<file path="config.mk">
export PLATFORM = ihp-sg13g2
export DESIGN_NAME = ps2_host_tx
export DESIGN_NICKNAME = d
export VERILOG_FILES = /design/src/rtl/ps2_pkg.sv /design/src/rtl/ps2_line_filter.sv /design/src/rtl/ps2_host_tx.sv
export SDC_FILE = /design/constraint.sdc
export NUM_CORES = 1
export LEC_CHECK = 0
export CAP_MARGIN = 5
export CELL_PAD_IN_SITES_DETAIL_PLACEMENT = 1
export CELL_PAD_IN_SITES_GLOBAL_PLACEMENT = 1
export CORE_ASPECT_RATIO = 1.4
export CORE_UTILIZATION = 30
export CTS_CLUSTER_DIAMETER = 50
export DETAILED_ROUTE_END_ITERATION = 6
export DONT_BUFFER_PORTS = 1
export PLACE_DENSITY = 0.57
export SETUP_SLACK_MARGIN = 0.5
export SYNTH_ARGS = -nofsm -noshare
export SYNTH_HDL_FRONTEND = slang
export SYNTH_SLANG_ARGS = --single-unit
</file>
<file path="constraint.sdc">
create_clock -name clk -period 1.5 [get_ports clk]
set_input_delay 0.3 -clock clk [delete_from_list [all_inputs] [get_ports clk]]
set_output_delay 0.3 -clock clk [all_outputs]
set_load 0.005 [all_outputs]
</file>
<file path="src/rtl/ps2_pkg.sv">
// PS/2 host-side shared definitions: FSM states, command bytes,
// frame bit indices and the odd-parity helper.
package ps2_pkg;

  typedef enum logic [2:0] {
    IDLE,
    INHIBIT,
    REQ,
    BITS,
    ACK,
    WAIT_IDLE
  } ps2_state_t;

  localparam logic [7:0] CMD_SET_LED = 8'hED;
  localparam logic [7:0] CMD_ENABLE  = 8'hF4;
  localparam logic [7:0] CMD_RESET   = 8'hFF;
  localparam logic [7:0] RSP_ACK     = 8'hFA;

  localparam logic [3:0] PARITY_IDX = 4'd8;
  localparam logic [3:0] STOP_IDX   = 4'd9;

  function automatic logic odd_parity(input logic [7:0] d);
    return ~^d;
  endfunction

endpackage

</file>
<file path="src/rtl/ps2_line_filter.sv">
// PS/2 pin conditioning: 2-FF synchronisers on clk/data, glitch filter on clk.
// Ports: clk, reset, clk_pin/data_pin raw -> clk_filt, data_sync, fall pulse.
module ps2_line_filter #(
  parameter int FILTER_LEN = 8
) (
  input  logic clk,
  input  logic reset,
  input  logic clk_pin,
  input  logic data_pin,
  output logic clk_filt,
  output logic data_sync,
  output logic fall
);

  localparam int CW = (FILTER_LEN > 1) ? $clog2(FILTER_LEN) : 1;
  localparam logic [CW-1:0] CNT_MAX = CW'(FILTER_LEN - 1);

  logic [1:0]    clk_meta;
  logic [1:0]    data_meta;
  logic [CW-1:0] cnt;

  assign data_sync = data_meta[1];

  // A new clk level is taken only after FILTER_LEN samples in a row
  // disagree with the current filtered level.
  always_ff @(posedge clk) begin
    if (reset) begin
      clk_meta  <= 2'b11;
      data_meta <= 2'b11;
      clk_filt  <= 1'b1;
      cnt       <= '0;
      fall      <= 1'b0;
    end else begin
      clk_meta  <= {clk_meta[0], clk_pin};
      data_meta <= {data_meta[0], data_pin};
      fall      <= 1'b0;
      if (clk_meta[1] == clk_filt) begin
        cnt <= '0;
      end else if (cnt == CNT_MAX) begin
        cnt      <= '0;
        clk_filt <= clk_meta[1];
        fall     <= clk_filt;
      end else begin
        cnt <= cnt + 1'b1;
      end
    end
  end

endmodule

</file>
<file path="src/rtl/ps2_host_tx.sv">
// PS/2 host-to-device byte transmitter with open-drain line control.
// Ports: tx_valid/tx_data/tx_ready in, pins in, *_oe out, busy/done/error.
module ps2_host_tx
  import ps2_pkg::*;
#(
  parameter int INHIBIT_CYCLES = 12000,
  parameter int TIMEOUT_CYCLES = 2000000,
  parameter int FILTER_LEN     = 8
) (
  input  logic       clk,
  input  logic       reset,
  input  logic       tx_valid,
  input  logic [7:0] tx_data,
  output logic       tx_ready,
  input  logic       ps2_clk_in,
  input  logic       ps2_data_in,
  output logic       ps2_clk_oe,
  output logic       ps2_data_oe,
  output logic       busy,
  output logic       done,
  output logic       error
);

  localparam int IW = $clog2(INHIBIT_CYCLES);
  localparam int TW = $clog2(TIMEOUT_CYCLES);
  localparam logic [IW-1:0] ICNT_MAX = IW'(INHIBIT_CYCLES - 1);
  localparam logic [TW-1:0] TCNT_MAX = TW'(TIMEOUT_CYCLES - 1);

  ps2_state_t    state;
  logic [IW-1:0] icnt;
  logic [TW-1:0] tcnt;
  logic [3:0]    bitcnt;
  logic [7:0]    shreg;
  logic          parity;
  logic          ack;
  logic          clk_filt;
  logic          data_sync;
  logic          fall;
  logic          tx_bit;
  logic          tmo;

  ps2_line_filter #(
    .FILTER_LEN(FILTER_LEN)
  ) u_filt (
    .clk      (clk),
    .reset    (reset),
    .clk_pin  (ps2_clk_in),
    .data_pin (ps2_data_in),
    .clk_filt (clk_filt),
    .data_sync(data_sync),
    .fall     (fall)
  );

  assign tmo = (tcnt == TCNT_MAX);

  // Bit driven on the next fall; the stop bit is a released line.
  always_comb begin
    tx_bit = 1'b1;
    unique case (1'b1)
      (bitcnt < PARITY_IDX):  tx_bit = shreg[bitcnt[2:0]];
      (bitcnt == PARITY_IDX): tx_bit = parity;
      default:                tx_bit = 1'b1;
    endcase
  end

  always_ff @(posedge clk) begin
    if (reset) begin
      state       <= IDLE;
      tx_ready    <= 1'b1;
      busy        <= 1'b0;
      done        <= 1'b0;
      error       <= 1'b0;
      ps2_clk_oe  <= 1'b0;
      ps2_data_oe <= 1'b0;
      icnt        <= '0;
      tcnt        <= '0;
      bitcnt      <= '0;
      shreg       <= '0;
      parity      <= 1'b0;
      ack         <= 1'b0;
    end else begin
      done  <= 1'b0;
      error <= 1'b0;
      unique case (state)
        IDLE: begin
          if (tx_valid) begin
            state      <= INHIBIT;
            tx_ready   <= 1'b0;
            busy       <= 1'b1;
            ps2_clk_oe <= 1'b1;
            icnt       <= '0;
            shreg      <= tx_data;
            parity     <= odd_parity(tx_data);
          end
        end
        INHIBIT: begin
          if (icnt == ICNT_MAX) begin
            state       <= REQ;
            ps2_data_oe <= 1'b1;
          end else begin
            icnt <= icnt + 1'b1;
          end
        end
        REQ: begin
          state      <= BITS;
          ps2_clk_oe <= 1'b0;
          bitcnt     <= '0;
          tcnt       <= '0;
        end
        BITS, ACK, WAIT_IDLE: begin
          tcnt <= tcnt + 1'b1;
          if (tmo) begin
            // Timeout outranks any fall seen in the same cycle.
            state       <= IDLE;
            tx_ready    <= 1'b1;
            busy        <= 1'b0;
            ps2_clk_oe  <= 1'b0;
            ps2_data_oe <= 1'b0;
            error       <= 1'b1;
          end else if (state == BITS) begin
            if (fall) begin
              ps2_data_oe <= ~tx_bit;
              bitcnt      <= bitcnt + 1'b1;
              if (bitcnt == STOP_IDX) begin
                state <= ACK;
              end
            end
          end else if (state == ACK) begin
            if (fall) begin
              ack   <= ~data_sync;
              state <= WAIT_IDLE;
            end
          end else if (clk_filt && data_sync) begin
            state    <= IDLE;
            tx_ready <= 1'b1;
            busy     <= 1'b0;
            done     <= ack;
            error    <= ~ack;
          end
        end
        default: begin
          state <= IDLE;
        end
      endcase
    end
  end

endmodule

</file>
# After elaboration in Yosys (flattened, before gate mapping)

Cells that the tools add are included.

Register bits: 67
Input port bits: 13
Output and inout bits: 6

Add/sub/neg operators: 4
Order comparisons: 2
Eq/ne operators: 27
Mux-type cells: 44
Bitwise operators: 9
Reduce and logical (&&, ||, !) cells: 22

Operator list:

| cell                                                   | count |
|---|---|
| one-hot mux 21 bit (2 select lines)                    | 1 |
| 2-to-1 mux 14 bit                                      | 2 |
| one-hot mux 14 bit (2 select lines)                    | 1 |
| 2-to-1 mux 3 bit                                       | 9 |
| adder 21 x 1 -> 21 bit (second input constant)         | 1 |
| equality test 21 bit (second input constant)           | 1 |
| 2-to-1 mux 1 bit                                       | 20 |
| adder 14 x 1 -> 14 bit (second input constant)         | 1 |
| equality test 14 bit (second input constant)           | 1 |
| 2-to-1 mux 4 bit                                       | 3 |
| inequality test 2 bit (second input constant)          | 6 |
| inequality test 3 bit (second input constant)          | 4 |
| one-hot mux 3 bit (4 select lines)                     | 1 |
| AND reduction 5 bit                                    | 2 |
| equality test 3 bit (second input constant)            | 3 |
| NOT 1 bit                                              | 9 |
| OR reduction 3 bit                                     | 3 |
| equality test 4 bit (second input constant)            | 2 |
| inequality test 4 x 3 -> 1 bit (second input constant) | 2 |
| one-hot mux 1 bit (2 select lines)                     | 4 |
| one-hot mux 4 bit (2 select lines)                     | 1 |
| AND reduction 4 bit                                    | 2 |
| nonzero test 2 bit                                     | 4 |
| XNOR reduction 8 bit                                   | 1 |
| other kinds (21)                                       | 24 |

# Depth between registers and ports, before layout

Gate-level depths: netlist (run 1).

Word-level depth: 8
Mapped depth: 9
Depth with buffers taken out: 6

# By module

From an unflattened synthesis (run 1), not the netlist that was laid out.

Cell total of the unflattened synthesis: 414
Area, all modules: 6560.7 um^2

By module, submodules not included:

| module          | times used | cells each | area each (um^2) | seq. area each (um^2) |
|---|---|---|---|---|
| ps2_host_tx     | 1          | 386        | 5938.4           | 2841.4 |
| ps2_line_filter | 1          | 28         | 622.3            | 440.9 |

# Worst setup path before layout (run 1)

No wires, ideal clock.

Path kind: register to register
Start point: reg tcnt[0]
End point: reg tcnt[20]
Arrival: 1318 ps
Data required time: 1381 ps
Setup slack: 62 ps
Stages on the path, launching flop included: 10
Path buffers: 3
Period minus slack after synthesis: 1438 ps
Path through: dfrbpq_1 buf_8 and4_1 buf_8 nand3_1 buf_4 nor4_2 nand4_1 mux2_1 or2_1

Word-level cells in the longest chain between the ends: 2

RTL lines:

| item                                | line               | source |
|---|---|---|
| start, declared                     | ps2_host_tx.sv:31  | `logic [TW-1:0] tcnt;` |
| start signal, assigned              | ps2_host_tx.sv:111 | `tcnt <= tcnt + 1'b1;` |
| adder 21 x 1 -> 21 bit              | ps2_host_tx.sv:111 |  |
| one-hot mux 21 bit (2 select lines) | ps2_host_tx.sv:84  | `unique case (state)` |

Every way passes these cells.
A chain may end at the register's enable or synchronous reset.

# Worst setup path after layout (run 1)

Start point: reg tcnt[0]
End point: reg bitcnt[2]

Word-level cells in the longest chain between the ends: 3

RTL lines:

| item                                   | line               | source |
|---|---|---|
| equality test 21 bit                   | ps2_host_tx.sv:54  | `assign tmo = (tcnt == TCNT_MAX);` |
| inequality test 2 bit (no source line) | n/a                |  |
| AND reduction 4 bit (no source line)   | n/a                |  |
| end signal, assigned                   | ps2_host_tx.sv:123 | `bitcnt <= bitcnt + 1'b1;` |
| end, declared                          | ps2_host_tx.sv:32  | `logic [3:0] bitcnt;` |

Every way passes these cells.

==> flow_metrics.env, run 1 <==
export IMPL_nNetsFinal=621
export IMPL_fin_crit_sh_pct=88.99
export IMPL_muxShareOfSynthArea_pct=2.121
export IMPL_critPathRequiredTime_ns=1.67
export IMPL_crit_fanout=8
export IMPL_core_region_area_sq_um=22770
export IMPL_reg2reg_setup_slack_ns=0.17
export IMPL_seqPwrFrac_pct=41.4
export IMPL_synth_simple_area_share_pct=26.24
export IMPL_layout_commonest_cell="tiehi"
export IMPL_min_period_ns=1.335
export IMPL_violations="max-fanout violations"
export IMPL_p_clk_share_pct=35.8
export IMPL_cp_num_cells=8
export IMPL_comb_power_share_pct=22.8
export IMPL_h_tree_depth=4
export IMPL_avgViaCountPerCell=5.577
export IMPL_slowest_stage="dfrbpq_2"
export IMPL_drt_iter0_markers=133
export IMPL_synth_ff_type="dfrbpq_1"
export IMPL_drv_fanout=1
export IMPL_hold_start="reset"
export IMPL_worstPathCellList="buf_2, nand4_1, nor2_2, nand4_1, buf_4, nand4_1, mux2_1, a21oi_2"
export IMPL_p_int_mw=4.977
export IMPL_worstReg2RegStart="tcnt[0]"
export IMPL_final_area_sq_um=9560
export IMPL_crit_start="tcnt[0]"
export IMPL_dp_final_hpwl_um=9652
export IMPL_swShare_pct=23.04
export IMPL_gp_congestion=0.4805
export IMPL_grtUsageTotal_pct=5.976
export IMPL_synthDistinctLibCells=32
export IMPL_grt_antenna_before_repair=0
export IMPL_hold_violations=0
export IMPL_io_buffers=0
export IMPL_io_pins=19
export IMPL_drc=0
export IMPL_clockRootBuffer="buf_8"
export IMPL_crit_path_end="bitcnt[2]"
export IMPL_initial_utilization_pct=30.43
export IMPL_synth_xor_area_share_pct=3.771
export IMPL_fin_hold_ws_ns=0.05987
export IMPL_synth_comb_area_leader="simple AND/OR/NAND/NOR gates"
export IMPL_p_per_area_nw_per_um2=676.6
export IMPL_status="finished, violations left"
export IMPL_cts_tree="built"
export IMPL_clk_pin_slew_ns=0.03
export IMPL_peakVddDrop_mv=6.498
export IMPL_power_switching_mw=1.491
export IMPL_final_cells=619
export IMPL_synthToLayoutAreaGrowth_pct=37.97
export IMPL_die_area_sq_um=35110
export IMPL_grt_start_max_net_pins=52
export IMPL_numCtsBuffers=17
export IMPL_timing_rr_end="bitcnt[2]"
export IMPL_diodes=0
export IMPL_dpl_cell_area_sq_um=7356
export IMPL_syn_cell_area_sq_um=6929
export IMPL_place_inst=510
export IMPL_nWellTaps=0
export IMPL_path_delay_family="simple AND/OR/NAND/NOR gates"
export IMPL_setup_viol=0
export IMPL_startpoint_type="register"
export IMPL_slew_viol_final=0
export IMPL_avgSynthCellArea_sq_um=15.43
export IMPL_wire_per_inst_um=24.23
export IMPL_clock_latency_ns=0.30
export IMPL_cts_sinks=67
export IMPL_r2r_cells=8
export IMPL_ys_seq_area_share_pct=47.37
export IMPL_max_freq_mhz=749.1
export IMPL_worst_hold_path_type="input pin to register"
export IMPL_max_slew_margin_rel_pct=89.30
export IMPL_fp_row_count=47
export IMPL_critPathMostFrequentCell="nand4_1"
export IMPL_rsz0062_at_grt="yes"
export IMPL_critPathCaptureType="register"
export IMPL_synth_seq_cells=67
export IMPL_post_route_cells_drive_above_1_share_pct=24.39
export IMPL_die_h_um=214.8
export IMPL_gr_total_overflow=0
export IMPL_skew_ns=0.005567
export IMPL_synth_compound_area_share_pct=14.16
export IMPL_worst_slew_pin_slew_ns=0.2684
export IMPL_slowest_delay_ns=0.19
export IMPL_crit_type="register to register"
export IMPL_crit_arrival_ns=1.51
export IMPL_wl_um=15000
export IMPL_crit_buf_inv=2
export IMPL_grt_pass1_vias=3649
export IMPL_cap_violations=0
export IMPL_postSynthCellCount=449
export IMPL_p_leak_nw=830.1
export IMPL_finalSetupTns_ns=0
export IMPL_clock_path_buffers=2
export IMPL_hold_buffers=0
export IMPL_layout_common_cells="tiehi (67), buf_1 (61), dfrbpq_1 (50)"
export IMPL_first_pass_iters=4
export IMPL_postRouteAntennaNets=0
export IMPL_yosys_warnings=1
export IMPL_grt_first_pass_wirelength_um=23440
export IMPL_dr_total_vias=3452
export IMPL_die_x_um=163.4
==> Yosys cell counts (7+ instances only) <==
library cell,count,area [sq um]
a22oi_1,9,97.64
xnor2_1,11,159.7
xor2_1,7,101.6
dfrbpq_1,67,3282
inv_1,19,103.4
a21oi_1,53,480.8
nand2b_1,11,99.79
nand2_1,44,319.3
nor3_1,16,145.2
nand3_1,18,163.3
and2_1,9,81.65
buf_1,23,166.9
nand4_1,13,141.5
nor2_1,47,341.1
o21ai_1,34,308.4
nor4_1,8,87.09
==> power groups by stage <==
stage	Clock [mW]	Sequential (mW)	Combinational [mW]
2_1_floorplan	0	2.65	0.659
3_3_place_gp	0	2.70	0.780
3_5_place_dp	0	2.70	0.788
4_1_cts	2.36	2.68	1.21
5_1_grt	2.45	2.69	1.61
6_report	2.31	2.68	1.48
==> stage by stage <==
step / worst slack, ns / util (%) / power (mW)
after floorplan: 0.1287 / - / 3.309
after global placement: 0.1120 / 32.31 / 3.476
after detailed placement: 0.07274 / 32.31 / 3.488
after CTS: 0.1868 / 39.68 / 6.249
after global routing: 0.05606 / 41.99 / 6.747
final: 0.1651 / 41.99 / 6.469
==> sequential cells by signal, indices dropped and copies added, names as in the netlist <==
name	cells
u_filt.clk_meta	2
parity	1
tcnt	21
u_filt.clk_filt	1
icnt	14
ps2_data_oe	1
busy	1
u_filt.data_meta	2
shreg	8
u_filt.cnt	3
bitcnt	4
u_filt.fall	1
done	1
state	3
error	1
tx_ready	1
ack	1
ps2_clk_oe	1
==> worst min path at each step <==
| stage | end | slack [ns] | cells after the start |
|---|---|---|---|
| after floorplan | u_filt.fall | 0.26 | 1 |
| after global placement | u_filt.clk_meta[1] | 0.27 | 1 |
| after detailed placement | u_filt.clk_meta[1] | 0.28 | 1 |
| after CTS | u_filt.cnt[0] | 0.06 | 1 |
| after global routing | tcnt[15] | 0.06 | 1 |
| final | tcnt[18] | 0.06 | 1 |
==> final cells by class <==
class,count,area [sq um]
multi-input cells,330,3538
fillers,1580,13210
clock buffers,17,749.3
flip-flops and latches,67,3313
repair buffers,106,1279
tie cells,67,486.3
inverters,19,123.4
clock inverters,13,70.76
==> metal layers <==
layer   track usage, %  up-vias  wire length [um]
Metal1               -     1880                 -
Metal2           16.54     1539              9287
Metal3           8.147       33              5525
Metal4          0.1554        0               183
Metal5               0        -                 0
==> cells by family (layout without fill, tap and decap cells) <==
family	Yosys count	after routing
xor+xnor	18	18
compound gates	103	103
buf+inv	51	155
other cells	1	67
flops	67	67
simple gates	202	202
mux	7	7
==> timing repair <==
action | CTS | global route
resized for setup | 89 | 45
cloned | 0 | 0
pin swaps | 42 | 54
setup buffers | 50 | 29
endpoints found under the setup margin | 56 | 58
(Power assumes the default switching activity.)
==> run 2: changes to the inputs <==
PLACE_DENSITY = 0.55   (was 0.57)
clock period = 1.7 ns   (was 1.5 ns; I/O delays follow)
==> flow_metrics.env, run 2 (synthesis gave the netlist of run 1 again) <==
export IMPL_violations="max-fanout violations"
export IMPL_holdPathStages=1
export IMPL_diodes=0
export IMPL_grt_pass1_vias=3454
export IMPL_numCtsBuffers=17
export IMPL_gr_total_overflow=0
export IMPL_io_pins=19
export IMPL_hold_violations=0
export IMPL_initial_utilization_pct=30.43
export IMPL_drc=0
export IMPL_grtUsageTotal_pct=5.779
export IMPL_largest_reg_flops=21
export IMPL_cts_tree="built"
export IMPL_finalSetupTns_ns=0
export IMPL_peakVddDrop_mv=7.560
export IMPL_wire_per_inst_um=24.07
export IMPL_h_tree_depth=4
export IMPL_fp_row_count=47
export IMPL_dr_wl_metal4_um=65
export IMPL_crit_fanout=4
export IMPL_worst_hold_path_type="input pin to register"
export IMPL_die_area_sq_um=35110
export IMPL_first_pass_iters=4
export IMPL_clk_pin_slew_ns=0.03
export IMPL_crit_arrival_ns=1.47
export IMPL_critPathCaptureType="register"
export IMPL_dp_final_hpwl_um=9966
export IMPL_layout_commonest_cell="buf_1"
export IMPL_layout_common_cells="buf_1 (69), tiehi (67), dfrbpq_1 (45)"
export IMPL_status="finished, violations left"
export IMPL_routedLengthmetal2_um=9453
export IMPL_cts_sinks=67
export IMPL_dr_total_vias=3449
export IMPL_regMostFlops="tcnt"
export IMPL_startpoint_type="register"
export IMPL_r2r_cells=7
export IMPL_p_total_mw=5.343
export IMPL_min_period_ns=1.299
export IMPL_nNetsFinal=615
export IMPL_synthToLayoutAreaGrowth_pct=31.42
export IMPL_die_h_um=214.8
export IMPL_fin_crit_sh_pct=76.40
export IMPL_die_x_um=163.4
export IMPL_drv_fanout=1
export IMPL_setup_viol=0
export IMPL_p_per_area_nw_per_um2=586.8
export IMPL_clock_path_buffers=2
export IMPL_core_region_area_sq_um=22770
export IMPL_nWellTaps=0
export IMPL_wl_metal3_um=5235
export IMPL_post_route_cells_drive_above_1_share_pct=19.74
export IMPL_skew_ns=0.003247
export IMPL_max_freq_mhz=769.9
export IMPL_max_slew_margin_rel_pct=87.13
export IMPL_wl_um=14760
export IMPL_grt_antenna_before_repair=0
export IMPL_grt_first_pass_wirelength_um=22530
export IMPL_crit_type="register to register"
export IMPL_cap_violations=0
export IMPL_p_leak_nw=845.4
export IMPL_slew_viol_final=0
export IMPL_rsz0062_at_grt="yes"
export IMPL_gp_congestion=0.4940
export IMPL_io_buffers=0
export IMPL_critPathRequiredTime_ns=1.87
export IMPL_clock_latency_ns=0.29
export IMPL_grt_start_max_net_pins=52
export IMPL_final_util_pct=40.00
export IMPL_n_fill_cell=1633
export IMPL_postRouteAntennaNets=0
export IMPL_top_regs="tcnt x21, icnt x14, shreg x8"
export IMPL_clockRootBuffer="buf_8"
export IMPL_drt_iter0_markers=129
export IMPL_worst_slew_pin_slew_ns=0.3227
export IMPL_avgViaCountPerCell=5.626
==> run 2: final timing paths <==
kind | start | end | slack (ns)
max | tcnt[17] | ps2_data_oe | 0.40
min | reset | tcnt[19] | 0.10
max reg2reg | tcnt[17] | ps2_data_oe | 0.40
min reg2reg | u_filt.clk_meta[0] | u_filt.clk_meta[1] | 0.28
==> run 2: power breakdown <==
group | internal (mW) | total, mW | switching, mW
registers | 2.29 | 2.36 | 0.0631
clock network | 1.43 | 2.03 | 0.602
logic | 0.413 | 0.956 | 0.543
==> run 2: cell type report <==
class                      count  area (sq um)  share of cell area (%)
inverter                      19         112.5                   1.235
clock inverter                13         70.76                  0.7770
timing repair buffer         100         925.3                   10.16
tie                           67         486.3                   5.340
multi-input combinational    330          3440                   37.78
clock buffer                  17         749.3                   8.229
sequential                    67          3322                   36.48
==> run 2: timing repair <==
action | in CTS | in global routing
gates cloned | 0 | 0
resized for setup | 54 | 50
pin swaps | 30 | 55
hold buffers | 0 | 0
setup buffers | 37 | 40
setup endpoints to repair | 57 | 56
==> run 2: critical path, cell delays in order (launching register included) <==
cell and delay (ns):
dfrbpq_2 0.20, nor2b_2 0.12, and4_1 0.17, nand4_1 0.18, buf_2 0.13, mux2_1 0.13
o21ai_1 0.09, and4_1 0.17
==> run 2: stage by stage <==
stage,hold WS (ns),setup WS [ns],cells,cell area [sq um]
2_1_floorplan,0.2631,0.3282,515,7419
5_1_grt,0.1034,0.2912,613,9106
4_1_cts,0.1124,0.3535,573,8589
3_5_place_dp,0.2727,0.05469,506,7256
3_3_place_gp,0.2702,0.04451,506,7256
6_report,0.1021,0.4012,613,9106
==> run 2: routing by layer <==
metal | GRT usage (%) | vias to the layer above | part of all wire (%)
Metal3 | 7.754 | 21 | 35
Metal1 | - | 1869 | -
Metal2 | 16.30 | 1559 | 64
Metal4 | 0 | 0 | 0.44
Metal5 | 0 | - | 0
==> run 3: changes to the inputs <==
clock period = 1.4 ns   (was 1.7 ns; I/O delays follow)
==> flow_metrics.env, run 3 (synthesis gave the netlist of run 1 again) <==
export IMPL_status="finished, violations left"
export IMPL_violations="max-fanout violations"
export IMPL_clock_latency_ns=0.30
export IMPL_reg2reg_setup_slack_ns=0.11
export IMPL_cts_sinks=67
export IMPL_post_route_cells_drive_above_1_share_pct=22.68
export IMPL_numCtsBuffers=17
export IMPL_hold_buffers=0
export IMPL_nWellTaps=0
export IMPL_holdPathStages=1
export IMPL_p_leak_nw=830.2
export IMPL_die_area_sq_um=35110
export IMPL_dpl_cell_area_sq_um=7523
export IMPL_p_clk_share_pct=37.2
export IMPL_regMostFlops="tcnt"
export IMPL_hold_violations=0
export IMPL_final_util_pct=41.39
export IMPL_critPathCaptureType="register"
export IMPL_peakVddDrop_mv=23.95
export IMPL_cts_tree="built"
export IMPL_max_slew_margin_rel_pct=89.60
export IMPL_die_h_um=214.8
export IMPL_worst_slew_pin_slew_ns=0.2607
export IMPL_rsz0062_at_grt="yes"
export IMPL_holdPathEnd="tcnt[19]"
export IMPL_top_regs="tcnt x21, icnt x14, shreg x8"
export IMPL_multi_input_area_sq_um=3524
export IMPL_die_x_um=163.4
export IMPL_io_pins=19
export IMPL_dp_final_hpwl_um=10260
export IMPL_drc=0
export IMPL_seq_area_sq_um=3317
export IMPL_setup_viol=0
export IMPL_crit_type="register to register"
export IMPL_grt_start_max_net_pins=52
export IMPL_crit_arrival_ns=1.47
export IMPL_swShare_pct=22.87
export IMPL_slew_viol_final=0
export IMPL_layout_commonest_cell="buf_1"
export IMPL_synthToLayoutAreaGrowth_pct=36.00
export IMPL_avgViaCountPerCell=5.616
export IMPL_detailedPlace_worstSlack_ns=0.04133
export IMPL_dr_total_vias=3566
export IMPL_hold_start="reset"
export IMPL_largest_reg_flops=21
export IMPL_worstReg2RegStart="tcnt[3]"
export IMPL_drv_fanout=1
export IMPL_critPathRequiredTime_ns=1.58
export IMPL_startpoint_type="register"
export IMPL_io_buffers=0
export IMPL_clockRootBuffer="buf_8"
export IMPL_gp_congestion=0.4855
export IMPL_initial_utilization_pct=30.43
export IMPL_skew_ns=0.004593
export IMPL_p_total_mw=6.654
export IMPL_fp_row_count=47
export IMPL_cap_violations=0
export IMPL_path_delay_family="simple AND/OR/NAND/NOR gates"
export IMPL_final_area_sq_um=9424
export IMPL_worst_hold_path_type="input pin to register"
export IMPL_max_freq_mhz=776.2
export IMPL_crit_fanout=6
export IMPL_fin_crit_sh_pct=92.02
export IMPL_first_pass_iters=4
export IMPL_core_region_area_sq_um=22770
export IMPL_grtUsageTotal_pct=6.044
export IMPL_finalSetupTns_ns=0
export IMPL_grt_pass1_vias=3655
export IMPL_drt_iter0_markers=179
export IMPL_slowest_stage="dfrbpq_2"
export IMPL_nNetsFinal=637
export IMPL_p_int_mw=5.131
export IMPL_seqPwrFrac_pct=43.2
export IMPL_wire_per_inst_um=24.08
export IMPL_wl_um=15290
export IMPL_clk_pin_slew_ns=0.03
export IMPL_worstPathCellList="and4_1, nand3_1, nor4_2, buf_2, buf_1, o21ai_1, a22oi_1, nor2_1"
export IMPL_clock_path_buffers=2
export IMPL_h_tree_depth=4
export IMPL_p_per_area_nw_per_um2=706.1
export IMPL_wl_metal3_um=5564
export IMPL_postRouteAntennaNets=0
export IMPL_min_period_ns=1.288
export IMPL_gr_total_overflow=0
export IMPL_crit_buf_inv=2
export IMPL_routedLengthmetal2_um=9364
export IMPL_timing_rr_end="tcnt[16]"
export IMPL_finalWorstSetupSlack_ns=0.1117
export IMPL_n_fill_cell=1622
export IMPL_grt_antenna_before_repair=0
export IMPL_slowest_delay_ns=0.19
export IMPL_r2r_cells=8
export IMPL_power_switching_mw=1.522
export IMPL_grt_first_pass_wirelength_um=23880
export IMPL_dr_wl_metal4_um=362
export IMPL_layout_common_cells="buf_1 (80), tiehi (67), dfrbpq_1 (48)"
export IMPL_comb_power_share_pct=19.6
export IMPL_diodes=0
==> run 3: cell count changes in the layout (fill, tap and decap cells not counted), sizes merged <==
cell and delta:
buf +22
==> run 3: worst reg2reg max path: stages, from the launching register on <==
cell and delay [ns]:
dfrbpq_2 0.19, and4_1 0.18, nand3_1 0.16, nor4_2 0.19, buf_2 0.17, buf_1 0.08
o21ai_1 0.06, a22oi_1 0.10, nor2_1 0.05
==> run 3: worst max-delay path by stage <==
stage	from	endpoint	slack, ns	cells after the start
6_report	tcnt[3]	tcnt[16]	0.11	8
5_1_grt	tcnt[2]	tcnt[16]	0.04	8
4_1_cts	tcnt[10]	state[0]	0.15	8
3_5_place_dp	tcnt[2]	state[0]	0.04	7
3_3_place_gp	tcnt[10]	state[0]	0.05	8
2_1_floorplan	tcnt[0]	tcnt[20]	0.03	9
==> run 3: layout make-up <==
class | instances | share of cell area [%]
flip-flops and latches | 67 | 35.19
clock buffers | 17 | 7.951
multi-input cells | 330 | 37.39
tie cells | 67 | 5.160
inverters | 19 | 1.328
repair buffers | 122 | 12.23
clock inverters | 13 | 0.7509
==> run 3: through the flow <==
stage	hold WS, ns	std cells
floorplan	0.2631	515
global placement	0.2788	527
detailed placement	0.2784	527
CTS	0.05840	611
global route	0.03585	635
finish	0.05136	635
==> run 3: power by group through the flow <==
stage | registers, mW | logic, mW | clock network, mW
6_report | 2.88 | 1.30 | 2.48
3_3_place_gp | 2.89 | 0.872 | 0
3_5_place_dp | 2.90 | 0.889 | 0
5_1_grt | 2.90 | 1.44 | 2.63
2_1_floorplan | 2.84 | 0.759 | 0
4_1_cts | 2.89 | 1.17 | 2.54
==> run 3: routing by layer <==
| metal | global-route usage [%] | part of all wire [%] |
|---|---|---|
| Metal3 | 8.087 | 36 |
| Metal5 | 0 | 0 |
| Metal2 | 17.06 | 61 |
| Metal4 | 0.02590 | 2.4 |
==> run 3: timing repair <==
action / 4_1_cts / 5_1_grt
pin swaps: 50 / 46
gates resized for setup: 80 / 25
endpoints found under the setup margin: 58 / 58
setup buffers: 54 / 24
